===== src/rtl/mem_seq_pkg.sv =====
// Shared state encoding, SPARC load/store op3 values and fault codes for the
// memory access sequencer and its alignment checker.
package mem_seq_pkg;

  typedef enum logic [2:0] {
    ST_IDLE    = 3'd0,
    ST_MAR     = 3'd1,
    ST_MDR     = 3'd2,
    ST_ACCESS  = 3'd3,
    ST_CAPTURE = 3'd4,
    ST_DONE    = 3'd5,
    ST_FAULT   = 3'd6
  } state_e;

  localparam logic [5:0] OP_LD   = 6'b000000;
  localparam logic [5:0] OP_LDUB = 6'b000001;
  localparam logic [5:0] OP_LDUH = 6'b000010;
  localparam logic [5:0] OP_LDSB = 6'b001001;
  localparam logic [5:0] OP_LDSH = 6'b001010;
  localparam logic [5:0] OP_ST   = 6'b000100;
  localparam logic [5:0] OP_STB  = 6'b000101;
  localparam logic [5:0] OP_STH  = 6'b000110;

  localparam logic [1:0] FLT_NONE  = 2'b00;
  localparam logic [1:0] FLT_ALIGN = 2'b01;
  localparam logic [1:0] FLT_TMO   = 2'b10;
  localparam logic [1:0] FLT_OP    = 2'b11;

endpackage


===== src/rtl/mem_align_check.sv =====
// Combinational classifier for a load/store op3: legality, address alignment
// against the low address bits, and store direction.
module mem_align_check
  import mem_seq_pkg::*;
(
  input  logic [5:0] op3_i,
  input  logic [1:0] addr_lo_i,
  output logic       legal_o,
  output logic       aligned_o,
  output logic       is_store_o
);

  // Access width decides the alignment constraint; unknown op3 is never aligned.
  always_comb begin
    legal_o   = 1'b0;
    aligned_o = 1'b0;
    case (op3_i)
      OP_LD, OP_ST: begin
        legal_o   = 1'b1;
        aligned_o = (addr_lo_i == 2'b00);
      end
      OP_LDUH, OP_LDSH, OP_STH: begin
        legal_o   = 1'b1;
        aligned_o = (addr_lo_i[0] == 1'b0);
      end
      OP_LDUB, OP_LDSB, OP_STB: begin
        legal_o   = 1'b1;
        aligned_o = 1'b1;
      end
      default: begin
        legal_o   = 1'b0;
        aligned_o = 1'b0;
      end
    endcase
  end

  assign is_store_o = op3_i[2];

endmodule


===== src/rtl/mem_access_sequencer.sv =====
// Sequences instruction fetches, loads and stores through MAR/MDR/IR and the
// RAM MFC handshake, with fetch vs load/store arbitration and fault reporting.
module mem_access_sequencer
  import mem_seq_pkg::*;
#(
  parameter int TIMEOUT_CYC = 16
) (
  input  logic       Clk,
  input  logic       Clr,
  input  logic       req_fetch,
  input  logic       req_ls,
  input  logic [5:0] ls_op3,
  input  logic [1:0] addr_lo,
  input  logic       MFC,
  output logic       grant_fetch,
  output logic       grant_ls,
  output logic       MAR_Enable,
  output logic       MDR_Enable,
  output logic       MDR_Mux_select,
  output logic       IR_Enable,
  output logic       RAM_enable,
  output logic [5:0] RAM_OpCode,
  output logic       busy_o,
  output logic       done_o,
  output logic       fault_o,
  output logic [1:0] fault_code
);

  localparam logic [8:0] TMO_LIM = 9'(TIMEOUT_CYC);

  state_e     state_q, state_d;
  logic       owner_ls_q, owner_ls_d;
  logic [5:0] op_q, op_d;
  logic [7:0] cnt_q, cnt_d;
  logic [1:0] fcode_q, fcode_d;
  logic [5:0] chk_op_s;
  logic       chk_legal_s, chk_aligned_s, chk_store_s;
  logic [8:0] cnt_inc_s;

  logic       run_s;
  logic       gnt_f_d, gnt_l_d, mar_en_d, mdr_en_d, mdr_sel_d, ir_en_d, ram_en_d;
  logic       done_d, fault_d;
  logic [5:0] ram_op_d;
  logic       gnt_f_q, gnt_l_q, mar_en_q, mdr_en_q, mdr_sel_q, ir_en_q, ram_en_q;
  logic       busy_q, done_q, fault_q;
  logic [5:0] ram_op_q;

  // In IDLE the checker judges the op about to be granted, otherwise the latched one.
  always_comb begin
    if (state_q == ST_IDLE) begin
      chk_op_s = req_ls ? ls_op3 : OP_LD;
    end else begin
      chk_op_s = op_q;
    end
  end

  mem_align_check u_align (
    .op3_i      (chk_op_s),
    .addr_lo_i  (addr_lo),
    .legal_o    (chk_legal_s),
    .aligned_o  (chk_aligned_s),
    .is_store_o (chk_store_s)
  );

  assign cnt_inc_s = {1'b0, cnt_q} + 9'd1;

  // Next-state logic: arbitration, alignment/timeout faults and the RAM handshake.
  always_comb begin
    state_d    = state_q;
    owner_ls_d = owner_ls_q;
    op_d       = op_q;
    cnt_d      = cnt_q;
    fcode_d    = fcode_q;
    case (state_q)
      ST_IDLE: begin
        if (req_ls || req_fetch) begin
          owner_ls_d = req_ls;
          op_d       = chk_op_s;
          if (chk_legal_s) begin
            state_d = ST_MAR;
            fcode_d = FLT_NONE;
          end else begin
            state_d = ST_FAULT;
            fcode_d = FLT_OP;
          end
        end else begin
          state_d = ST_IDLE;
        end
      end
      ST_MAR: begin
        if (!chk_aligned_s) begin
          state_d = ST_FAULT;
          fcode_d = FLT_ALIGN;
        end else if (chk_store_s) begin
          state_d = ST_MDR;
        end else begin
          state_d = ST_ACCESS;
        end
      end
      ST_MDR:     state_d = ST_ACCESS;
      ST_ACCESS: begin
        // MFC is tested first so a completion on the expiry cycle still succeeds.
        if (MFC) begin
          cnt_d   = 8'd0;
          state_d = chk_store_s ? ST_DONE : ST_CAPTURE;
        end else if (cnt_inc_s >= TMO_LIM) begin
          cnt_d   = 8'd0;
          state_d = ST_FAULT;
          fcode_d = FLT_TMO;
        end else begin
          cnt_d = cnt_inc_s[7:0];
        end
      end
      ST_CAPTURE: state_d = ST_DONE;
      ST_DONE:    state_d = ST_IDLE;
      ST_FAULT:   state_d = ST_IDLE;
      default:    state_d = ST_IDLE;
    endcase
  end

  // Output decode from the next state so the registered outputs track the state.
  always_comb begin
    run_s     = (state_d != ST_IDLE);
    gnt_f_d   = run_s && !owner_ls_d;
    gnt_l_d   = run_s && owner_ls_d;
    mar_en_d  = (state_d == ST_MAR);
    mdr_en_d  = (state_d == ST_MDR) || ((state_d == ST_CAPTURE) && owner_ls_d);
    mdr_sel_d = (state_d == ST_CAPTURE) && owner_ls_d;
    ir_en_d   = (state_d == ST_CAPTURE) && !owner_ls_d;
    ram_en_d  = (state_d == ST_ACCESS) || (state_d == ST_CAPTURE);
    ram_op_d  = ram_en_d ? op_d : 6'd0;
    done_d    = (state_d == ST_DONE);
    fault_d   = (state_d == ST_FAULT);
  end

  // State, latched transaction context and registered outputs.
  always_ff @(posedge Clk or posedge Clr) begin
    if (Clr) begin
      state_q    <= ST_IDLE;
      owner_ls_q <= 1'b0;
      op_q       <= 6'd0;
      cnt_q      <= 8'd0;
      fcode_q    <= FLT_NONE;
      gnt_f_q    <= 1'b0;
      gnt_l_q    <= 1'b0;
      mar_en_q   <= 1'b0;
      mdr_en_q   <= 1'b0;
      mdr_sel_q  <= 1'b0;
      ir_en_q    <= 1'b0;
      ram_en_q   <= 1'b0;
      ram_op_q   <= 6'd0;
      busy_q     <= 1'b0;
      done_q     <= 1'b0;
      fault_q    <= 1'b0;
    end else begin
      state_q    <= state_d;
      owner_ls_q <= owner_ls_d;
      op_q       <= op_d;
      cnt_q      <= cnt_d;
      fcode_q    <= fcode_d;
      gnt_f_q    <= gnt_f_d;
      gnt_l_q    <= gnt_l_d;
      mar_en_q   <= mar_en_d;
      mdr_en_q   <= mdr_en_d;
      mdr_sel_q  <= mdr_sel_d;
      ir_en_q    <= ir_en_d;
      ram_en_q   <= ram_en_d;
      ram_op_q   <= ram_op_d;
      busy_q     <= run_s;
      done_q     <= done_d;
      fault_q    <= fault_d;
    end
  end

  assign grant_fetch    = gnt_f_q;
  assign grant_ls       = gnt_l_q;
  assign MAR_Enable     = mar_en_q;
  assign MDR_Enable     = mdr_en_q;
  assign MDR_Mux_select = mdr_sel_q;
  assign IR_Enable      = ir_en_q;
  assign RAM_enable     = ram_en_q;
  assign RAM_OpCode     = ram_op_q;
  assign busy_o         = busy_q;
  assign done_o         = done_q;
  assign fault_o        = fault_q;
  assign fault_code     = fcode_q;

endmodule


===== config.mk =====
export PLATFORM = asap7
export DESIGN_NAME = mem_access_sequencer
export DESIGN_NICKNAME = d
export VERILOG_FILES = /design/src/rtl/mem_seq_pkg.sv /design/src/rtl/mem_align_check.sv /design/src/rtl/mem_access_sequencer.sv
export SDC_FILE = /design/constraint.sdc
export NUM_CORES = 1
export LEC_CHECK = 0
export ABC_CLOCK_PERIOD_IN_PS = 590
export BUFFER_PORTS_ARGS = -buffer_cell BUFx2_ASAP7_75t_R
export CAP_MARGIN = 30
export CORE_MARGIN = 1
export CORE_UTILIZATION = 61
export CORNER = BC
export DETAILED_ROUTE_END_ITERATION = 16
export GPL_ROUTABILITY_DRIVEN = 0
export GPL_TIMING_DRIVEN = 1
export PLACE_DENSITY_LB_ADDON = 0.2
export SYNTH_ARGS = -nofsm -noshare
export SYNTH_HDL_FRONTEND = slang
export SYNTH_HIERARCHICAL = 1
export SYNTH_MINIMUM_KEEP_SIZE = 0
export SYNTH_SLANG_ARGS = --single-unit

===== constraint.sdc =====
# times in ps, capacitances in fF
create_clock -name Clk -period 590 [get_ports Clk]
set_clock_uncertainty 10 [all_clocks]
set_input_delay 29.5 -clock Clk [delete_from_list [all_inputs] [get_ports Clk]]
set_output_delay 29.5 -clock Clk [all_outputs]
set_load 10 [all_outputs]

# ---- Word level (Yosys, flattened, before mapping)
# Cells that the tools add are included.
dict set report totals {
  reg_bits 36
  latch_bits 0
  mem_bits_rw 0
  rom_bits 0
  out_inout_bits 18
  word_cells 83
  memories 0
}
dict set report op_classes {
  add_sub_neg 1
  mul 0
  div 0
  n_lt_le_gt_ge 1
  eq_ne 21
  shift 0
  mux 25
  n_bitwise 1
  reduce_logical 18
}
# cell n
set op_table {}
lappend op_table {{$mux W6} 5}
lappend op_table {{$eq A6 B3 Y1 const B} 3}
lappend op_table {{$mux W8} 2}
lappend op_table {{$mux W3} 5}
lappend op_table {{$pmux W3 S5} 1}
lappend op_table {{$eq A3 B2 Y1 const B} 4}
lappend op_table {{$eq A3 B3 Y1 const B} 4}
lappend op_table {{$eq A6 B4 Y1 const B} 2}
lappend op_table {{$mux W2} 5}
lappend op_table {{$add A8 B1 Y9 const B} 1}
lappend op_table {{$ge A9 B5 Y1 const B} 1}
lappend op_table {{$reduce_or A8 Y1} 1}
lappend op_table {{$eq A3 B1 Y1 const B} 2}
lappend op_table {{$eq A6 B1 Y1 const B} 1}
lappend op_table {{$eq A6 B2 Y1 const B} 1}
lappend op_table {{$logic_not A6 Y1} 1}
lappend op_table {{$ne A2 B2 Y1 const B} 3}
lappend op_table {{$pmux W2 S3} 1}
lappend op_table {{$reduce_bool A3 Y1} 2}
lappend op_table {{$reduce_or A3 Y1} 2}
lappend op_table {{$mux W1} 5}
lappend op_table {{$reduce_and A5 Y1} 1}
lappend op_table {{$logic_and A1 B1 Y1} 4}
lappend op_table {{$logic_not A3 Y1} 1}
lappend op_table {{other kinds (7)} 9}

# ---- Longest topological paths before layout
# Gate-level depths: netlist (run 1).
dict set report depth {
  word_depth 11
  depth_mapped 14
}

# ---- Hierarchy
# Netlist (run 1), hierarchy kept.
# module instances cells_per_inst area_each_um2 seq_area_each_um2
set modules_own_cells {}
lappend modules_own_cells {mem_access_sequencer 1 186 25.180 12.131}
lappend modules_own_cells {mem_align_check 1 12 1.123 0.000}

# ---- Least setup slack after synthesis (run 1)
# OpenSTA, ideal clock, no wires.
dict set report synth_timing {
  path_kind {flip-flop to flip-flop}
  from {register state_q[1]}
  to {register ram_op_q[1], in the netlist RAM_OpCode[1]}
  t_arrival_ps 304.1
  t_required_ps 565.2
  setup_slack_ps 261.2
  stages_incl_launch_ff 15
  period_less_slack_ps 328.8
  path_cell_list {DFFASRHQNx1 > AND3x2 > BUFx2 > NOR2x1 > AO21x1 > AND2x2 > OR4x1 > AOI21x1 > OA21x2 > AND4x1 > OA31x2 > NOR2x2 > INVx2 > BUFx6f > OA211x2}
}
dict set report synth_via {
  word_cells_on_any_way 34
  classes_between {eq/ne: 13; mux: 14; reduce/logical: 7}
}
# element line_no
set synth_lines {}
lappend synth_lines {{from (decl)} mem_access_sequencer.sv:31} ;# state_e state_q, state_d;
lappend synth_lines {{from (signal assigned)} mem_access_sequencer.sv:156} ;# state_q <= state_d;
lappend synth_lines {{$logic_not A3 Y1 (*)} mem_access_sequencer.sv:50} ;# if (state_q == ST_IDLE) begin
lappend synth_lines {{$mux W6 (*)} mem_access_sequencer.sv:50}
lappend synth_lines {{named net chk_op_s[2]} mem_access_sequencer.sv:36} ;# logic [5:0] chk_op_s;
lappend synth_lines {{$eq A6 B1 Y1, or another cell as far along} mem_align_check.sv:17} ;# case (op3_i)
lappend synth_lines {{$reduce_or A3 Y1, or another cell as far along} --}
lappend synth_lines {{$pmux W1 S3 (*)} mem_align_check.sv:17}
lappend synth_lines {{named net chk_aligned_s} mem_access_sequencer.sv:37} ;# logic chk_legal_s, chk_aligned_s, chk_store_s;
lappend synth_lines {{$mux W3 (*)} mem_access_sequencer.sv:91} ;# if (!chk_aligned_s) begin
lappend synth_lines {{$pmux W3 S5 (*)} mem_access_sequencer.sv:74} ;# case (state_q)
lappend synth_lines {{named net state_d[0]} mem_access_sequencer.sv:31}
lappend synth_lines {{$eq A3 B2 Y1 or $eq A3 B3 Y1 (tied branches)} mem_access_sequencer.sv:130} ;# ram_en_d = (state_d == ST_ACCESS) || (state_d == ST_CAPTURE);
lappend synth_lines {{$logic_or A1 B1 Y1 (*)} mem_access_sequencer.sv:130}
lappend synth_lines {{$mux W6 (*)} mem_access_sequencer.sv:131} ;# ram_op_d = ram_en_d ? op_d : 6'd0;
lappend synth_lines {{named net ram_op_d[1]} mem_access_sequencer.sv:43} ;# logic [5:0] ram_op_d;
lappend synth_lines {{to (signal assigned)} mem_access_sequencer.sv:168} ;# ram_op_q <= ram_op_d;
lappend synth_lines {{to (decl)} mem_access_sequencer.sv:46} ;# logic [5:0] ram_op_q;
# The timed path passes the listed nets; every way through them passes the cells marked *.
# A chain may end at the register's enable or synchronous reset.

# ---- Worst setup path in the final report (run 1)
dict set report layout_timing {
  from {register state_q[1]}
  to {register ram_op_q[3], in the netlist RAM_OpCode[3]}
}
dict set report layout_via {
  elab_chain_cells 11
  word_cells_on_any_way 34
  classes_between {eq/ne: 13; mux: 14; reduce/logical: 7}
}
# element line_no
set layout_lines {}
lappend layout_lines {{$logic_not A3 Y1 (*)} mem_access_sequencer.sv:50}
lappend layout_lines {{$mux W6 (*)} mem_access_sequencer.sv:50}
lappend layout_lines {{named net chk_op_s[0]} mem_access_sequencer.sv:36}
lappend layout_lines {{$eq A6 B3 Y1, or another cell as far along} mem_align_check.sv:17}
lappend layout_lines {{$reduce_or A8 Y1 (no line) (*)} --}
lappend layout_lines {{$mux W1 (*)} mem_align_check.sv:17}
lappend layout_lines {{named net chk_legal_s} mem_access_sequencer.sv:37}
lappend layout_lines {{$mux W3 (*)} mem_access_sequencer.sv:79} ;# if (chk_legal_s) begin
lappend layout_lines {{$mux W3 (*)} mem_access_sequencer.sv:76} ;# if (req_ls || req_fetch) begin
lappend layout_lines {{$pmux W3 S5 (*)} mem_access_sequencer.sv:74}
lappend layout_lines {{$eq A3 B2 Y1 or $eq A3 B3 Y1 (tied branches)} mem_access_sequencer.sv:130}
lappend layout_lines {{$logic_or A1 B1 Y1 (*)} mem_access_sequencer.sv:130}
lappend layout_lines {{$mux W6 (*)} mem_access_sequencer.sv:131}
lappend layout_lines {{named net ram_op_d[3]} mem_access_sequencer.sv:43}
# Marked as above.

==> impl_metrics.csv, run 1 <==
group,metric,value,unit
drt,wl_per_cell,1.35,µm
sta,final.setup.tns,0,ps
sta,slew_headroom,77.6,%
die,fp-row-count,24,
die,dieArea,73.4,µm²
sta,drv_slew,0,
die,start_util,62.1,%
cells_and_area,diodes,0,
worst_setup_path,crit_type,"reg -> reg",
yosys,synth.area.top_cells,"DFFASRHQNx1, INVx1, AO21x1",
die,core_area,42.3,µm²
status,outcome,"completed",
power_and_ir_drop,clkPwrFrac,9.6,%
cells_and_area,fillers,239,
clock_network,worstSkewPairLatency,36,ps
worst_setup_path,cp_num_buf_inv,2,
yosys,synth.cell_area,26.3,µm²
yosys,syn_area_per_cell,0.133,µm²
global_routing,grtUsageTotal,7.36,%
clock_network,cts_root_buffer,"BUFx2",
worst_setup_path,startpoint_type,"register",
drt,firstDrtPassIters,3,
cells_and_area,postLayoutCoreUtil,74.3,%
worst_setup_path,reg2reg_depth,12,
yosys,synth_ff_type,"DFFASRHQNx1",
sta,hold_ws,7.72,ps
worst_setup_path,crit_arrival,388,ps
power_and_ir_drop,combPwrFrac,62.3,%
power_and_ir_drop,p_total,0.537,mW
drt,drc,0,
sta,rsz0062_at_grt,"false",
clock_network,ctsResizeCount,0,
power_and_ir_drop,leakage,14.6,nW
yosys,async_flop_share,100,%
yosys,synth_area_leader_cell,"DFFASRHQNx1",
placement,port_buffers,30,
yosys,synth_seq_cells,32,
worst_setup_path,cp.required,602,ps
yosys,synth_cells,198,
clock_network,postCtsSetupRepairBufs,0,
drt,route.vias.total,1816,
sta,timing.fmax,2660,MHz
drt,ant_nets,0,
sta,finalSetupViolCount,0,
global_routing,grt_pass1_vias,1632,
worst_setup_path,r2r_start,"state_q[1]",
drt,route.m3.wl,206,µm
clock_network,clockBufferDepth,2,
power_and_ir_drop,pwr-share-seq,28.1,%
worst_setup_path,cp_max_fo,17,
clock_network,cts_made_buffers,5,
die,pin_count,31,
worst_setup_path,end_kind,"register",
drt,first_iter_violations,25,
power_and_ir_drop,p_int,0.289,mW
power_and_ir_drop,ir_drop,3.40,mV
die,fp.dieW,8.57,µm
cells_and_area,layout_common_cells,"BUFx2, INVx1, DFFASRHQNx1, TIEHIx1, AO21x1",
worst_setup_path,cpLargestDelayFamily,"compound AO/OA/AOI/OAI gates",
sta,period_share,63.7,%
yosys,synth.top_cell.area_share,46.1,%
global_routing,grt_pass1_wl,714,µm
sta,period_needed,376,ps
global_routing,grt.overflow.total,0,
power_and_ir_drop,p_sw_share,46.2,%
cells_and_area,area_growth,19.6,%
drt,finalWirelength,412,µm
drt,drt-m2-wl,151,µm
clock_network,clkSinkCount,32,
worst_setup_path,slowest_stage,"DFFASRHQNx1",
hold_path,hp-class,"in -> async",
clock_network,htree_levels,2,
power_and_ir_drop,power_switching,0.248,mW
yosys,ys_types,28,
clock_network,path_clk_slew,21,ps
clock_network,cts_tree,"built",
placement,dp_hpwl,313,µm
sta,worst_pin_slew,71.8,ps
sta,hold_viol_final,0,
cells_and_area,final_layout_size_suffix_gt1_share,35.7,%
drt,dr_wl_m4,43,µm
cells_and_area,layout.nets,271,
clock_network,ctsHoldBuffers,6,
worst_setup_path,critical-path-max-stage-delay,70,ps
worst_setup_path,reg2reg_slack,214,ps
drt,vias_per_cell,5.93,
yosys,yosysWarnings,33,
cells_and_area,mostFrequentLayoutCell,"BUFx2",
worst_setup_path,cp_cell_sequence,"AND3x2 -> AND2x2 -> AO21x1 -> INVx2 -> AO21x1 -> AOI221x1 -> OA21x2 -> AND4x1 -> OA31x2 -> NOR2x2 -> INVx2 -> OA211x2",
global_routing,grt_max_degree,33,
power_and_ir_drop,power_density,17100,nW/µm²
yosys,ys_seq_area_share,46.1,%
die,die_h,8.57,µm
worst_setup_path,startpoint,"state_q[1]",
run,drv_cap,0,
worst_setup_path,worstReg2RegEnd,"RAM_OpCode[3]",
cell type report:
| class | instances | area, µm² | area share [%] |
|---|---|---|---|
| clock buffer | 7 | 0.714 | 2.27 |
| tie | 32 | 1.40 | 4.45 |
| tap | 48 | 1.40 | 4.45 |
| multi-input combinational | 109 | 11.0 | 35.1 |
| inverter | 40 | 1.81 | 5.75 |
| timing repair buffer | 38 | 2.96 | 9.41 |
| sequential | 32 | 12.1 | 38.6 |
metrics by stage:
stage	instance area, µm²	std cells	setup slack (ps)
2_1_floorplan	27.7	229	261
3_3_place_gp	30.0	291	226
3_5_place_dp	30.0	291	222
4_1_cts	31.1	304	218
5_1_grt	31.4	306	203
6_report	31.4	306	214
state kept, by name, indices dropped and copies added (netlist names):
signal / cells
cnt_q: 4
fault_o: 1
MDR_Mux_select: 1
busy_o: 1
grant_fetch: 1
op_q: 6
grant_ls: 1
fault_code: 2
IR_Enable: 1
state_q: 3
MAR_Enable: 1
owner_ls_q: 1
RAM_OpCode: 6
done_o: 1
MDR_Enable: 1
RAM_enable: 1
Yosys cell counts (4+ instances only):
cell type / count
AO21x1: 17
OA211x2: 10
OAI21x1: 7
OR3x1: 5
NAND2x1: 4
DFFASRHQNx1: 32
INVx2: 4
AND2x2: 14
AO32x1: 6
BUFx2: 12
OA21x2: 9
INVx1: 36
NOR2x1: 8
AND3x1: 5
AOI21x1: 4
OR2x2: 7
power by group through the flow:
stage / Combinational [mW] / Clock [mW] / Sequential (mW)
5_1_grt: 0.349 / 0.0548 / 0.153
6_report: 0.334 / 0.0517 / 0.151
3_3_place_gp: 0.330 / 0 / 0.153
2_1_floorplan: 0.333 / 0 / 0.138
3_5_place_dp: 0.333 / 0 / 0.153
4_1_cts: 0.334 / 0.0529 / 0.151
worst max-delay path by stage:
stage / endpoint / cells after the start
finish: RAM_OpCode[3] / 12
global route: RAM_OpCode[5] / 12
CTS: RAM_OpCode[0] / 12
detailed placement: RAM_OpCode[3] / 12
global placement: RAM_OpCode[4] / 12
floorplan: RAM_OpCode[1] / 14
logic make-up (layout without fill, tap and decap cells):
| logic type | Yosys count | count (layout) | share of synthesized area [%] |
|---|---|---|---|
| AO/OA/AOI/OAI | 56 | 56 | 23.3 |
| flip-flops | 32 | 32 | 46.1 |
| other | 1 | 32 | 0.166 |
| buffers and inverters | 56 | 85 | 11.8 |
| AND/OR/NAND/NOR | 53 | 53 | 18.7 |
tightest hold or removal path: cells and delay by family:
kind | cells | cell delay, ps
buffers and inverters | 3 | 51
metal layers:
layer / track usage [%] / share of wire, %
M7: 0 / 0
M4: 2.52 / 10
M3: 14.6 / 50
M5: 2.36 / 2.9
M2: 16.4 / 37
M6: 0 / 0
Note: power is estimated with default switching activity, not from simulation.
==> run 2: changes to the inputs <==
--- a/config.mk
+++ b/config.mk
@@ -5,11 +5,11 @@
 export SDC_FILE = /design/constraint.sdc
 export NUM_CORES = 1
 export LEC_CHECK = 0
-export ABC_CLOCK_PERIOD_IN_PS = 590
+export ABC_CLOCK_PERIOD_IN_PS = 330
 export BUFFER_PORTS_ARGS = -buffer_cell BUFx2_ASAP7_75t_R
 export CAP_MARGIN = 30
 export CORE_MARGIN = 1
-export CORE_UTILIZATION = 61
+export CORE_UTILIZATION = 51
 export CORNER = BC
 export DETAILED_ROUTE_END_ITERATION = 16
 export GPL_ROUTABILITY_DRIVEN = 0
==> constraint.sdc (replaced) <==
# times in ps, capacitances in fF
create_clock -name Clk -period 330 [get_ports Clk]
set_clock_uncertainty 10 [all_clocks]
set_input_delay 16.5 -clock Clk [delete_from_list [all_inputs] [get_ports Clk]]
set_output_delay 16.5 -clock Clk [all_outputs]
set_load 10 [all_outputs]
==> run 2 against run 1 <==
Critical path depth is the same. Hold slack lost 3.0 ps. Flip-flop and latch count is the same. Core utilization shrank 7.5 points. Via count grew 5.8%. Setup slack lost 210 ps. Sequential share of layout area shrank 2.3 points. Clock power grew 92%. Routed wire length grew 10%. Maximum frequency grew 16%. Count of clock-buffer cells in the layout is the same. Combinational power grew 100%. Largest cell class unchanged.
==> impl_metrics.csv, run 2 (synthesis results as in run 1) <==
group,metric,value,unit
worst_setup_path,startpoint,"state_q[2]",
power_and_ir_drop,combPwrFrac,65.7,%
cells_and_area,area_growth,27.0,%
sta,drv_slew,0,
sta,period_share,97.8,%
power_and_ir_drop,power_switching,0.466,mW
cells_and_area,diodes,0,
die,die_h,9.18,µm
global_routing,grt.overflow.total,0,
clock_network,worstSkewPairLatency,37,ps
power_and_ir_drop,leakage,15.9,nW
worst_setup_path,cp_num_buf_inv,1,
drt,drc,0,
clock_network,path_clk_slew,22,ps
cells_and_area,layout.nets,292,
worst_setup_path,cp_cell_sequence,"AND3x4 -> AND2x2 -> AO21x1 -> AND2x2 -> OR4x1 -> AOI21x1 -> OA21x2 -> AND4x1 -> OA31x2 -> NOR2x2 -> INVx4 -> OA211x2",
worst_setup_path,cp.required,344,ps
drt,finalWirelength,455,µm
global_routing,grt-busiest-layer,"M2",
drt,vias_per_cell,5.79,
sta,period_needed,323,ps
die,dieArea,84.3,µm²
die,start_util,52.6,%
drt,first_iter_violations,52,
sta,rsz0062_at_grt,"false",
clock_network,htree_levels,2,
run,drv_cap,0,
die,fp-row-count,26,
clock_network,clockBufferDepth,2,
sta,finalSetupViolCount,0,
sta,timing.fmax,3100,MHz
power_and_ir_drop,clkPwrFrac,9.7,%
clock_network,cts_tree,"built",
power_and_ir_drop,pwr-share-seq,24.6,%
worst_setup_path,slowest_stage,"DFFASRHQNx1",
global_routing,grt_max_degree,33,
power_and_ir_drop,power_density,30500,nW/µm²
global_routing,use_m4,2.54,%
drt,ant_nets,0,
global_routing,grtUsageTotal,6.79,%
clock_network,clkSinkCount,32,
power_and_ir_drop,p_int,0.554,mW
clock_network,cts_made_buffers,5,
drt,firstDrtPassIters,4,
sta,hold_viol_final,0,
worst_setup_path,cpLargestDelayFamily,"simple AND/OR/NAND/NOR gates",
status,outcome,"completed",
die,fp.dieW,9.18,µm
sta,worst_pin_slew,98.2,ps
drt,wl_per_cell,1.37,µm
global_routing,grt_pass1_wl,742,µm
die,pin_count,31,
placement,port_buffers,30,
worst_setup_path,r2r_start,"state_q[2]",
worst_setup_path,crit_arrival,337,ps
drt,route.vias.total,1921,
global_routing,grt_pass1_vias,1732,
worst_setup_path,end_kind,"register",
cells_and_area,layout_common_cells,"BUFx2, INVx1, DFFASRHQNx1, TIEHIx1, AO21x1",
worst_setup_path,crit_type,"reg -> reg",
hold_path,hp-start,"req_ls",
sta,setup_slack,7.36,ps
clock_network,cts_root_buffer,"BUFx2",
hold_path,hp-class,"in -> reg",
cells_and_area,final_layout_size_suffix_gt1_share,40.7,%
worst_setup_path,cp_max_fo,12,
worst_setup_path,path_common_cell,"AND2x2",
power_and_ir_drop,p_sw_share,45.7,%
sta,slew_headroom,69.3,%
cells_and_area,mostFrequentLayoutCell,"BUFx2",
power_and_ir_drop,ir_drop,5.28,mV
placement,dp_slack,2.46,ps
sta,final.setup.tns,0,ps
sta,hold_ws,4.68,ps
worst_setup_path,critical-path-max-stage-delay,50,ps
die,core_area,50.0,µm²
global_routing,gr-usage-m3,13.2,%
worst_setup_path,startpoint_type,"register",
placement,dp_hpwl,329,µm
global_routing,use_m2,15.3,%
-- run 2: area by class of cell --
type	count	area [µm²]
flip-flops and latches	32	12.1
multi-input cells	109	11.1
well taps	52	1.52
tie cells	32	1.40
clock inverters	1	0.0729
clock buffers	7	0.714
repair buffers	59	4.59
fillers	286	16.6
inverters	40	1.84
-- run 2: power by group through the flow --
stage               Sequential [mW]  Combinational, mW  Clock, mW
global route                  0.254              0.697      0.104
finish                        0.251              0.670     0.0991
global placement              0.254              0.626          0
CTS                           0.251              0.652      0.101
detailed placement            0.254              0.629          0
floorplan                     0.246              0.596          0
-- run 2: timing repair --
item                                    4_1_cts  5_1_grt
endpoints found under the setup margin        6       10
setup buffers                                 0        3
gates resized for setup                       2        1
pin swaps                                     0        1
endpoints found under the hold margin         8       14
hold buffers                                 19        2
-- run 2: final timing paths --
kind / endpoint / slack, ps / cells after the start
min in group asynchronous: RAM_enable / 10 / 4
setup reg to reg: RAM_OpCode[5] / 7 / 12
setup / recovery: RAM_OpCode[5] / 7 / 12
hold / removal: MAR_Enable / 5 / 2
hold reg to reg: fault_code[1] / 40 / 2
max in group asynchronous: RAM_OpCode[4] / 238 / 5
-- run 2: routing by layer --
metal,wire length (µm),vias to the layer above
M7,0,-
M6,0,0
M5,12,0
M4,40,17
M3,224,97
M2,178,1030
M1,-,777
-- run 2: metrics by stage --
step / cells / cell area (µm²) / total power, mW / utilization, %
2_1_floorplan: 229 / 27.7 / 0.842 / -
3_3_place_gp: 299 / 30.4 / 0.880 / 60.8
3_5_place_dp: 299 / 30.4 / 0.883 / 60.8
4_1_cts: 326 / 32.7 / 1.00 / 65.4
5_1_grt: 332 / 33.4 / 1.05 / 66.8
6_report: 332 / 33.4 / 1.02 / 66.8
==> run 3: changes to the inputs <==
--- a/config.mk
+++ b/config.mk
@@ -5,6 +5,7 @@
 export SDC_FILE = /design/constraint.sdc
 export NUM_CORES = 1
 export LEC_CHECK = 0
+export ABC_AREA = 1
 export ABC_CLOCK_PERIOD_IN_PS = 330
 export BUFFER_PORTS_ARGS = -buffer_cell BUFx2_ASAP7_75t_R
 export CAP_MARGIN = 30
@@ -15,6 +16,7 @@
 export GPL_ROUTABILITY_DRIVEN = 0
 export GPL_TIMING_DRIVEN = 1
 export PLACE_DENSITY_LB_ADDON = 0.2
+export SLEW_MARGIN = 10
 export SYNTH_ARGS = -nofsm -noshare
 export SYNTH_HDL_FRONTEND = slang
 export SYNTH_HIERARCHICAL = 1
==> run 3 against run 2 <==
Critical endpoint is now RAM_enable. Register-to-register slack better by 5 ps. Die area grew 1.2%. Core utilization rose by 0.63 points. Via count shrank 8.5%.
==> impl_metrics.csv, run 3 <==
group,metric,value,unit
worst_setup_path,end_kind,"register",
yosys,synth_seq_cells,32,
worst_setup_path,cp_max_fo,9,
clock_network,path_clk_slew,23,ps
sta,hold_viol_final,0,
sta,hold_ws,2.35,ps
clock_network,worstSkewPairLatency,38,ps
hold_path,hold_end,"MAR_Enable",
global_routing,grt_pass1_wl,731,µm
power_and_ir_drop,power_density,31100,nW/µm²
sta,final.setup.tns,0,ps
die,core_area,50.4,µm²
global_routing,grt_max_degree,33,
die,die_h,9.24,µm
worst_setup_path,crit_arrival,331,ps
die,pin_count,31,
sta,finalSetupViolCount,0,
drt,route.vias.total,1757,
sta,timing.fmax,3150,MHz
worst_setup_path,startpoint_type,"register",
yosys,synth.cell_area,26.7,µm²
worst_setup_path,reg2reg_depth,15,
sta,period_needed,317,ps
hold_path,whs_path_depth,5,
die,dieArea,85.3,µm²
power_and_ir_drop,clkPwrFrac,8.6,%
die,fp-row-count,26,
sta,worst_pin_slew,87.2,ps
drt,finalWirelength,444,µm
worst_setup_path,reg2reg_slack,13,ps
clock_network,htree_levels,2,
drt,vias_per_cell,5.41,
global_routing,grt_pass1_vias,1664,
clock_network,cts_root_buffer,"BUFx2",
power_and_ir_drop,power_switching,0.575,mW
drt,wl_per_cell,1.37,µm
power_and_ir_drop,ir_drop,5.65,mV
clock_network,clkSinkCount,32,
worst_setup_path,r2r_start,"state_q[2]",
cells_and_area,layout_common_cells,"INVx1, BUFx2, DFFASRHQNx1, TIEHIx1, NOR2x1",
yosys,ys_types,28,
hold_path,hp-class,"in -> reg",
power_and_ir_drop,combPwrFrac,68.7,%
yosys,synth_area_leader_cell,"DFFASRHQNx1",
cells_and_area,multi_input_area,12.3,µm²
drt,drc,0,
placement,port_buffers,30,
clock_network,clockBufferDepth,2,
cells_and_area,final_layout_size_suffix_gt1_share,32.2,%
hold_path,hp-start,"req_fetch",
power_and_ir_drop,pwr-share-seq,22.7,%
yosys,async_flop_share,100,%
yosys,synth_cells,190,
yosys,ys_seq_area_share,45.4,%
yosys,synthTopCellsByCount,"INVx1, DFFASRHQNx1, NOR2x1",
yosys,synth_ff_type,"DFFASRHQNx1",
power_and_ir_drop,p_sw_share,54.4,%
cells_and_area,fillers,283,
run,drv_cap,0,
die,fp.dieW,9.24,µm
drt,first_iter_violations,20,
sta,slew_headroom,72.8,%
cells_and_area,diodes,0,
sta,rsz0062_at_grt,"false",
cells_and_area,layout.nets,285,
global_routing,grtUsageTotal,6.74,%
worst_setup_path,crit_type,"reg -> reg",
drt,ant_nets,0,
status,outcome,"completed",
yosys,synth.top_cell.area_share,45.4,%
clock_network,cts_made_buffers,5,
cells_and_area,area_growth,27.2,%
yosys,yosysWarnings,33,
sta,period_share,96.1,%
global_routing,grt.overflow.total,0,
power_and_ir_drop,p_int,0.481,mW
clock_network,cts_tree,"built",
die,start_util,53.0,%
yosys,yosysMostFrequentCell,"INVx1",
placement,dp_hpwl,337,µm
worst_setup_path,cp.required,344,ps
worst_setup_path,worstReg2RegEnd,"RAM_enable",
yosys,synth.area.top_cells,"DFFASRHQNx1, INVx1, NOR2x1",
drt,firstDrtPassIters,4,
worst_setup_path,startpoint,"state_q[2]",
sta,drv_slew,0,
cells_and_area,seq_area,12.1,µm²
yosys,syn_area_per_cell,0.141,µm²
power_and_ir_drop,leakage,15.8,nW
[run 3: changes by cell type after synthesis, moves of 6 or more]
cell and change:
AND2x2 -10, BUFx2 -11, OR2x2 -7, AO21x1 -14
OA211x2 -10, NOR2x1 +11, NAND2x1 +12, NAND2x2 +7
AOI21x1 +10, INVx1 +10, AO32x1 -6
[run 3: worst max-delay path by stage]
stage                         end
floorplan              RAM_enable
global placement    RAM_OpCode[0]
detailed placement  RAM_OpCode[0]
CTS                 RAM_OpCode[0]
global route           RAM_enable
finish                 RAM_enable
[run 3: power groups by stage]
stage	registers, mW	clock network, mW	logic, mW
floorplan	0.241	0	0.617
global placement	0.243	0	0.685
detailed placement	0.244	0	0.689
CTS	0.240	0.0928	0.692
global route	0.242	0.0977	0.755
finish	0.240	0.0913	0.725
[run 3: through the flow]
stage / area (µm²) / std cells / setup WS (ps) / power, mW / util [%]
floorplan: 28.2 / 221 / 0.405 / 0.858 / -
global placement: 31.9 / 304 / 18.5 / 0.928 / 63.2
detailed placement: 31.9 / 304 / 16.1 / 0.933 / 63.2
CTS: 33.1 / 319 / 11.8 / 1.02 / 65.6
global route: 34.0 / 325 / 2.02 / 1.10 / 67.4
finish: 34.0 / 325 / 12.8 / 1.06 / 67.4
[run 3: cell families (layout without fill, tap and decap cells)]
group | Yosys count | after routing | share of synthesized area, %
buffers and inverters | 53 | 104 | 10.0
and+or+nand+nor | 63 | 64 | 26.3
AOI/OAI and AO/OA | 38 | 38 | 16.3
DFF | 32 | 32 | 45.4
xor gates and xnor gates | 3 | 3 | 1.86
other | 1 | 32 | 0.164
[run 3: worst max-delay path, cell delays in order, from the launching register on]
cell and delay [ps]:
DFFASRHQNx1 54, NAND2x2 15, NOR2x2 11, BUFx3 24, OAI21x1 22, XOR2x1 21
NAND3x1 12, NAND2x1 17, INVx2 11, NOR2x1 13, NAND2x2 9, NAND3x1 16
NOR2x2 24, INVx6 11, NAND2x2 15, NAND2x1 14
[run 3: what timing repair did]
item                                    in CTS  in global routing
hold endpoints to repair                    13                 12
setup buffers                                0                  2
hold buffers                                 7                  2
gates resized for setup                      0                  1
endpoints found under the setup margin       0                  7
[run 3: area by class of cell]
class | count | share of cell area (%)
Clock inverter | 1 | 0.258
Clock buffer | 7 | 1.80
Tap cell | 52 | 4.46
Sequential cell | 32 | 35.7
Timing Repair Buffer | 46 | 10.7
Multi-Input combinational cell | 105 | 36.1
Tie cell | 32 | 4.12
Inverter | 50 | 6.87
[run 3: layer usage]
layer | vias up | part of all wire (%) | global-route usage (%) | routed length [µm]
M6 | 0 | 0 | 0 | 0
M3 | 76 | 53 | 14.0 | 234
M5 | 0 | 4.3 | 2.83 | 19
M2 | 954 | 36 | 13.5 | 161
M4 | 23 | 6.3 | 2.52 | 28
M7 | - | 0 | 0 | 0
M1 | 704 | - | - | -
